===== config.mk =====
export PLATFORM = asap7
export DESIGN_NAME = router_input_arbiter
export DESIGN_NICKNAME = d
export VERILOG_FILES = /design/src/rtl/router_pkg.sv /design/src/rtl/rr_arbiter.sv /design/src/rtl/router_input_arbiter.sv
export SDC_FILE = /design/constraint.sdc
export NUM_CORES = 1
export LEC_CHECK = 0
export ABC_AREA = 1
export BUFFER_PORTS_ARGS = -buffer_cell BUFx2_ASAP7_75t_R
export CAP_MARGIN = 10
export CORE_UTILIZATION = 50
export CORNER = TC
export DETAILED_ROUTE_END_ITERATION = 10
export PLACE_DENSITY = 0.76
export RECOVER_POWER = 100
export SYNTH_ARGS = -nofsm -noshare
export SYNTH_HDL_FRONTEND = slang
export SYNTH_SLANG_ARGS = --single-unit
export TNS_END_PERCENT = 5

===== constraint.sdc =====
# times in ps, capacitances in fF
create_clock -name clk -period 530 [get_ports clk]
set_input_delay 106 -clock clk [delete_from_list [all_inputs] [get_ports clk]]
set_output_delay 106 -clock clk [all_outputs]
set_load 1 [all_outputs]

===== src/rtl/router_pkg.sv =====
// Shared router constants and helpers.
// Keeps arbiter and Router message widths tied to one definition.
package router_pkg;

    // Default message width shared by the Router and its input arbiter.
    localparam int NBITS_DEFAULT = 32;

    // Select/index width for n requesters; never narrower than one bit.
    function automatic int sel_w(input int n);
        return (n <= 1) ? 1 : $clog2(n);
    endfunction

endpackage


===== src/rtl/rr_arbiter.sv =====
// Combinational round-robin arbiter.
// Ports: req (requests), ptr (highest-priority index), en (grant enable),
//        gnt (one-hot grant, gated by en), gnt_idx (winner), next_ptr.
import router_pkg::*;

module rr_arbiter #(
    parameter int N  = 4,
    parameter int SW = sel_w(N)
) (
    input  logic [N-1:0]  req,
    input  logic [SW-1:0] ptr,
    input  logic          en,
    output logic [N-1:0]  gnt,
    output logic [SW-1:0] gnt_idx,
    output logic [SW-1:0] next_ptr
);

    logic found;
    int   j;

    always_comb begin
        gnt     = '0;
        gnt_idx = '0;
        found   = 1'b0;
        j       = 0;
        // Scan from ptr upward, wrapping modulo N without relying on
        // power-of-two overflow.
        for (int i = 0; i < N; i++) begin
            j = int'(ptr) + i;
            if (j >= N) begin
                j = j - N;
            end
            if (!found && req[j]) begin
                found   = 1'b1;
                gnt_idx = SW'(j);
                gnt[j]  = en;
            end
        end
        if (!found) begin
            next_ptr = ptr;
        end else if (gnt_idx == SW'(N - 1)) begin
            next_ptr = '0;
        end else begin
            next_ptr = gnt_idx + SW'(1);
        end
    end

endmodule


===== src/rtl/router_input_arbiter.sv =====
// Round-robin merge of ninputs val/rdy streams into one registered stream.
// Ports: clk, reset (async high), istream_val/msg/rdy (per requester),
//        ostream_val/msg/rdy (merged output), grant_idx (trace of held entry).
import router_pkg::*;

module router_input_arbiter #(
    parameter int nbits   = NBITS_DEFAULT,
    parameter int ninputs = 4,
    localparam int SW     = sel_w(ninputs)
) (
    input  logic                            clk,
    input  logic                            reset,
    input  logic [ninputs-1:0]              istream_val,
    input  logic [ninputs-1:0][nbits-1:0]   istream_msg,
    output logic [ninputs-1:0]              istream_rdy,
    output logic                            ostream_val,
    output logic [nbits-1:0]                ostream_msg,
    input  logic                            ostream_rdy,
    output logic [SW-1:0]                   grant_idx
);

    logic             full_q, full_d;
    logic [nbits-1:0] msg_q, msg_d;
    logic [SW-1:0]    idx_q, idx_d;
    logic [SW-1:0]    ptr_q, ptr_d;

    logic             drain;
    logic             can_accept;
    logic             accept;
    logic [ninputs-1:0] gnt;
    logic [SW-1:0]    win_idx;
    logic [SW-1:0]    win_next;

    assign drain      = full_q & ostream_rdy;
    // Drain and refill in the same cycle keeps full throughput.
    assign can_accept = (!full_q | drain) & !reset;

    rr_arbiter #(
        .N  (ninputs),
        .SW (SW)
    ) u_rr (
        .req      (istream_val),
        .ptr      (ptr_q),
        .en       (can_accept),
        .gnt      (gnt),
        .gnt_idx  (win_idx),
        .next_ptr (win_next)
    );

    // gnt is only set on a valid requester, so any grant is an accept.
    assign istream_rdy = gnt;
    assign accept      = |gnt;

    always_comb begin
        full_d = full_q;
        msg_d  = msg_q;
        idx_d  = idx_q;
        ptr_d  = ptr_q;
        if (accept) begin
            full_d = 1'b1;
            msg_d  = istream_msg[win_idx];
            idx_d  = win_idx;
            ptr_d  = win_next;
        end else if (drain) begin
            full_d = 1'b0;
        end
    end

    always_ff @(posedge clk or posedge reset) begin
        if (reset) begin
            full_q <= 1'b0;
            msg_q  <= '0;
            idx_q  <= '0;
            ptr_q  <= '0;
        end else begin
            full_q <= full_d;
            msg_q  <= msg_d;
            idx_q  <= idx_d;
            ptr_q  <= ptr_d;
        end
    end

    assign ostream_val = full_q;
    assign ostream_msg = msg_q;
    assign grant_idx   = idx_q;

endmodule


==> results of run 1 <==
## synth_stat cells (2+ instances only)
master         n
DFFASRHQNx1   37
NAND2x1       60
NAND2x2       61
BUFx12f        3
AOI21x1       70
NOR2x2         3
NOR3x1         4
INVx2          3
NAND3x1       36
XNOR2x2        2
OAI21x1       84
AO21x1         2
BUFx3          5
NOR2x1        96
OA21x2         2
AND2x2         4
INVx1        177
BUFx2         30
## per-layer routing
metal / GRT usage / vias up / share of wire
M1: - / 2381 / -
M7: 0 / - / 0
M3: 0.185 / 333 / 0.45
M2: 0.217 / 2805 / 0.36
M5: 0.0360 / 0 / 0.061
M4: 0.0433 / 104 / 0.12
M6: 0 / 0 / 0
## critical path: cells and delay by family (launching register included)
kind | cells | cell delay [ps]
simple gates | 3 | 103
compound gates | 3 | 70
buf+inv | 3 | 83
flops | 1 | 88
## through the flow
step	worst slack, ps	std cells
4_1_cts	23.3	966
2_1_floorplan	115	720
3_3_place_gp	73.9	958
6_report	22.2	966
5_1_grt	1.94	966
3_5_place_dp	70.1	958
## path summary, 6_finish.rpt
path	endpoint
setup / recovery	istream_rdy[3]
hold / removal	grant_idx[1]$_DFFE_PP0P_
setup reg to reg	ostream_msg[15]$_DFFE_PP0P_
hold reg to reg	grant_idx[1]$_DFFE_PP0P_
max in group asynchronous	ostream_msg[9]$_DFFE_PP0P_
min in group asynchronous	grant_idx[0]$_DFFE_PP0P_
## cell type report
| class | instances | area, um2 |
|---|---|---|
| multi-input cells | 427 | 48.8 |
| clock buffers | 7 | 0.758 |
| flip-flops and latches | 37 | 14.0 |
| fillers | 860 | 54.4 |
| repair buffers | 189 | 14.3 |
| inverters | 180 | 7.90 |
| tie cells | 37 | 1.62 |
| well taps | 88 | 2.57 |
| clock inverters | 1 | 0.0729 |
## kinds of logic (layout without fill, tap and decap cells)
group / count (synthesis) / in the layout / synth area share
other cells: 1 / 37 / 0.000588
simple gates: 264 / 264 / 0.400
xor+xnor: 3 / 3 / 0.00647
compound gates: 160 / 160 / 0.250
flops: 37 / 37 / 0.189
buf+inv: 219 / 377 / 0.154
## sequential cells by signal, summed over array words and instances, names as in the netlist
| name | cells |
|---|---|
| ostream_val | 1 |
| ptr_q | 2 |
| grant_idx | 2 |
| ostream_msg | 32 |
==> reports/qor.yml, run 1 <==
sta:
  finalCritPeriodShare: 0.958
  final-setup-viol-count: 0
  worst_slew_pin_slew_ps: 257
  max_freq_ghz: 1.97
  finalHoldViolCount: 0
  rsz0062_at_grt: "no"
  hold_ws_ps: 56.0
  skew_ps: 2.79
  final_max_slew_viol_count: 0
  finalSetupTns_ps: 0
  post-route-min-period_ps: 508
  slew_headroom: 0.197
routing:
  drt_first_pass_iters: 4
  drt_iter0_drc: 81
  m4_wirelength_um: 193
  dr_wl_m3_um: 707
  wl_m2_um: 564
  wl_per_cell_um: 1.62
  vias: 5623
  vias_per_cell: 5.82
  drc: 0
  ant_nets: 0
  routed_wl_um: 1560
clocking:
  cts_resized: 0
  clk_pin_slew_ps: 22
  clockBufferDepth: 2
  cts_max_level: 2
  clock-root-buffer: "BUFx4"
  numClockSinks: 37
  cts_tree: "done"
  insertion_delay_ps: 55
  cts_hold_buf: 0
  cts_setup_buffers: 0
  cts_made_buffers: 5
yosys:
  ys_seq_area_frac: 0.189
  ys_types: 23
  synthTopCellsByArea: "DFFASRHQNx1 (19%), OAI21x1 (13%), NAND2x2 (12%), NOR2x1 (11%), AOI21x1 (11%)"
  async_flop_share: 1.00
  synth_cells: 684
  syn_area_um2: 74.4
  yosys_most_used_dff: "DFFASRHQNx1"
  ys_ff_latch: 37
  synth_top_cell_by_area: "DFFASRHQNx1"
  avgSynthCellArea_um2: 0.109
  synth_top_area_frac: 0.189
  synth_warnings: 1
setup_path:
  crit_top_cell: "AOI21x1"
  crit_chain: "INVx2, NAND2x1, AOI21x1, NOR2x1, NAND2x2, INVx1, AOI21x1, OAI21x1, BUFx2"
  r2r_slack_ps: 23
  crit_type: "flip-flop to output pin"
  endpoint_kind: "output pin"
  critPathArrivalTime_ps: 402
  max_stage_delay_ps: 88
  path_max_fanout: 8
  worstPathRequired_ps: 424
  critPathLaunch: "ptr_q[0]$_DFFE_PP0P_"
  regToRegStartpoint: "ptr_q[0]$_DFFE_PP0P_"
  r2r_cells: 11
  start_kind: "flip-flop"
  worst_path_max_delay_cell: "DFFASRHQNx1"
final_layout:
  drive_gt1_frac: 0.310
  finish.net_count: 1012
  diodes: 0
  final_util: 0.623
  layout_commonest_cell: "INVx1"
  most-common-layout-cells: "INVx1 (178), BUFx2 (177), NOR2x1 (96), OAI21x1 (84), AOI21x1 (70)"
  fin_area_um2: 90.0
  syn_to_final_growth_pct: 21.0
place:
  port_buffers: 173
  place_area_um2: 89.3
  dpl.hpwl_um: 1240
  gp_congestion: 0.555
die:
  die_w_um: 14.2
  initial_core_util: 0.515
  dieArea_um2: 201
  fp.dieH_um: 14.2
  fp-row-count: 44
  ioPinCount: 174
  fp.coreArea_um2: 144
run_status:
  status: "finished clean"
global_routing:
  grtUsageTotal: 0.0982
  gr-total-overflow: 0
  grt_pass1_wl_um: 2550
  grt_max_degree: 65
  first_global_vias: 5509
worst_hold_path:
  whs_path_depth: 1
  hold_path.class: "flip-flop to flip-flop"
  hold_path.startpoint: "grant_idx[1]$_DFFE_PP0P_"
flow_run:
  maxCapViolCount: 0
Power of run 1 is not shown: default switching activity piles up to over one toggle a cycle in this logic, so the estimate is an artifact.
==> run 2, diff against run 1 <==
- RECOVER_POWER: 100 -> not set
==> run 2 against run 1 <==
- die area is the same
- cell count is the same
- first-iteration DRC count down 7.4%
- cell area increased by 0.19%
- sequential share of layout area barely moved
==> reports/qor.yml, run 2 (synthesis results as in run 1) <==
place:
  port_buffers: 173
  place_inst: 958
  gp_congestion: 0.555
  dpl.hpwl_um: 1240
  place_area_um2: 89.3
setup_path:
  crit_type: "flip-flop to output pin"
  endpoint_kind: "output pin"
  r2r_slack_ps: 36
  critPathArrivalTime_ps: 402
  path_max_fanout: 8
  start_kind: "flip-flop"
  worstPathRequired_ps: 424
global_routing:
  first_global_vias: 5509
  grtUsageTotal: 0.0982
  grt_max_degree: 65
  gr-total-overflow: 0
  grt_pass1_wl_um: 2550
final_layout:
  drive_gt1_frac: 0.312
  most-common-layout-cells: "INVx1 (177), BUFx2 (174), NOR2x1 (96), OAI21x1 (84), AOI21x1 (70)"
  fin_area_um2: 90.1
  diodes: 0
  syn_to_final_growth_pct: 21.2
  largest_reg_flops: 32
  layout_commonest_cell: "INVx1"
  final_cells: 966
  finish.net_count: 1012
sta:
  finalCritPeriodShare: 0.959
  worst_slew_pin_slew_ps: 256
  finalSetupTns_ps: 0
  max_freq_ghz: 1.97
  slew_headroom: 0.199
  skew_ps: 2.73
  rsz0062_at_grt: "no"
  final-setup-viol-count: 0
  post-route-min-period_ps: 508
  finalHoldViolCount: 0
  final_max_slew_viol_count: 0
routing:
  routed_wl_um: 1560
  drt_iter0_drc: 75
  m4_wirelength_um: 189
  wl_per_cell_um: 1.62
  wl_m2_um: 570
  vias: 5614
  vias_per_cell: 5.81
  drc: 0
  routed.top_layer: "M5"
  dr_wl_m3_um: 707
  ant_nets: 0
  drt_first_pass_iters: 4
clocking:
  clockBufferDepth: 2
  cts_max_level: 2
  cts_setup_buffers: 0
  cts_made_buffers: 5
  clock-root-buffer: "BUFx4"
  cts_hold_buf: 0
  numClockSinks: 37
  clk_pin_slew_ps: 22
  insertion_delay_ps: 55
  cts_resized: 0
  cts_tree: "done"
die:
  fp-row-count: 44
  die_w_um: 14.2
  initial_core_util: 0.515
  fp.dieH_um: 14.2
  fp.coreArea_um2: 144
  dieArea_um2: 201
  ioPinCount: 174
worst_hold_path:
  hold_path.class: "flip-flop to flip-flop"
flow_run:
  maxCapViolCount: 0
run_status:
  status: "finished clean"
## run 2: cell types whose count changed in the layout (fill, tap and decap cells not counted)
cell / before / now
BUFx2: 177 / 174
BUFx3: 8 / 10
BUFx6f: 5 / 6
INVx1: 178 / 177
INVx2: 2 / 3
NAND2x1: 61 / 60
NAND2x2: 60 / 61
## run 2: area by class of cell
type                       count  area, um2
clock buffer                   7      0.758
clock inverter                 1     0.0729
fill                         856       54.2
inverter                     180       7.92
multi-input combinational    427       48.8
sequential                    37       14.0
tap                           88       2.57
tie                           37       1.62
timing repair buffer         189       14.4
## run 2: metal layers
| layer | up-vias | global-route usage |
|---|---|---|
| M5 | 0 | 0.0360 |
| M6 | 0 | 0 |
| M3 | 324 | 0.185 |
| M7 | - | 0 |
| M2 | 2805 | 0.217 |
| M1 | 2381 | - |
| M4 | 104 | 0.0433 |
## run 2: worst paths after layout
| kind | cells after the start | to | start |
|---|---|---|---|
| min in group asynchronous | 2 | grant_idx[0]$_DFFE_PP0P_ | reset |
| worst max register to register | 11 | ostream_msg[15]$_DFFE_PP0P_ | ptr_q[0]$_DFFE_PP0P_ |
| worst min register to register | 1 | grant_idx[1]$_DFFE_PP0P_ | grant_idx[1]$_DFFE_PP0P_ |
| worst max-delay path | 9 | istream_rdy[3] | ptr_q[0]$_DFFE_PP0P_ |
| max in group asynchronous | 3 | ostream_msg[7]$_DFFE_PP0P_ | reset |
| worst min-delay path | 1 | grant_idx[1]$_DFFE_PP0P_ | grant_idx[1]$_DFFE_PP0P_ |
## run 2: worst max-delay path: stages (launching register included)
cell and delay (ps):
DFFASRHQNx1 88, INVx2 42, NAND2x1 22, AOI21x1 31
NOR2x1 50, NAND2x2 31, INVx1 14, AOI21x1 16
OAI21x1 24, BUFx2 27
## run 2: per-stage QoR
step	util	setup slack, ps	hold slack (ps)
2_1_floorplan	-	115	54.8
3_3_place_gp	0.619	73.9	56.9
3_5_place_dp	0.619	70.1	56.9
4_1_cts	0.624	23.3	56.3
5_1_grt	0.624	1.31	58.1
6_report	0.624	21.7	56.0
Power of run 2 is left out for the same reason.
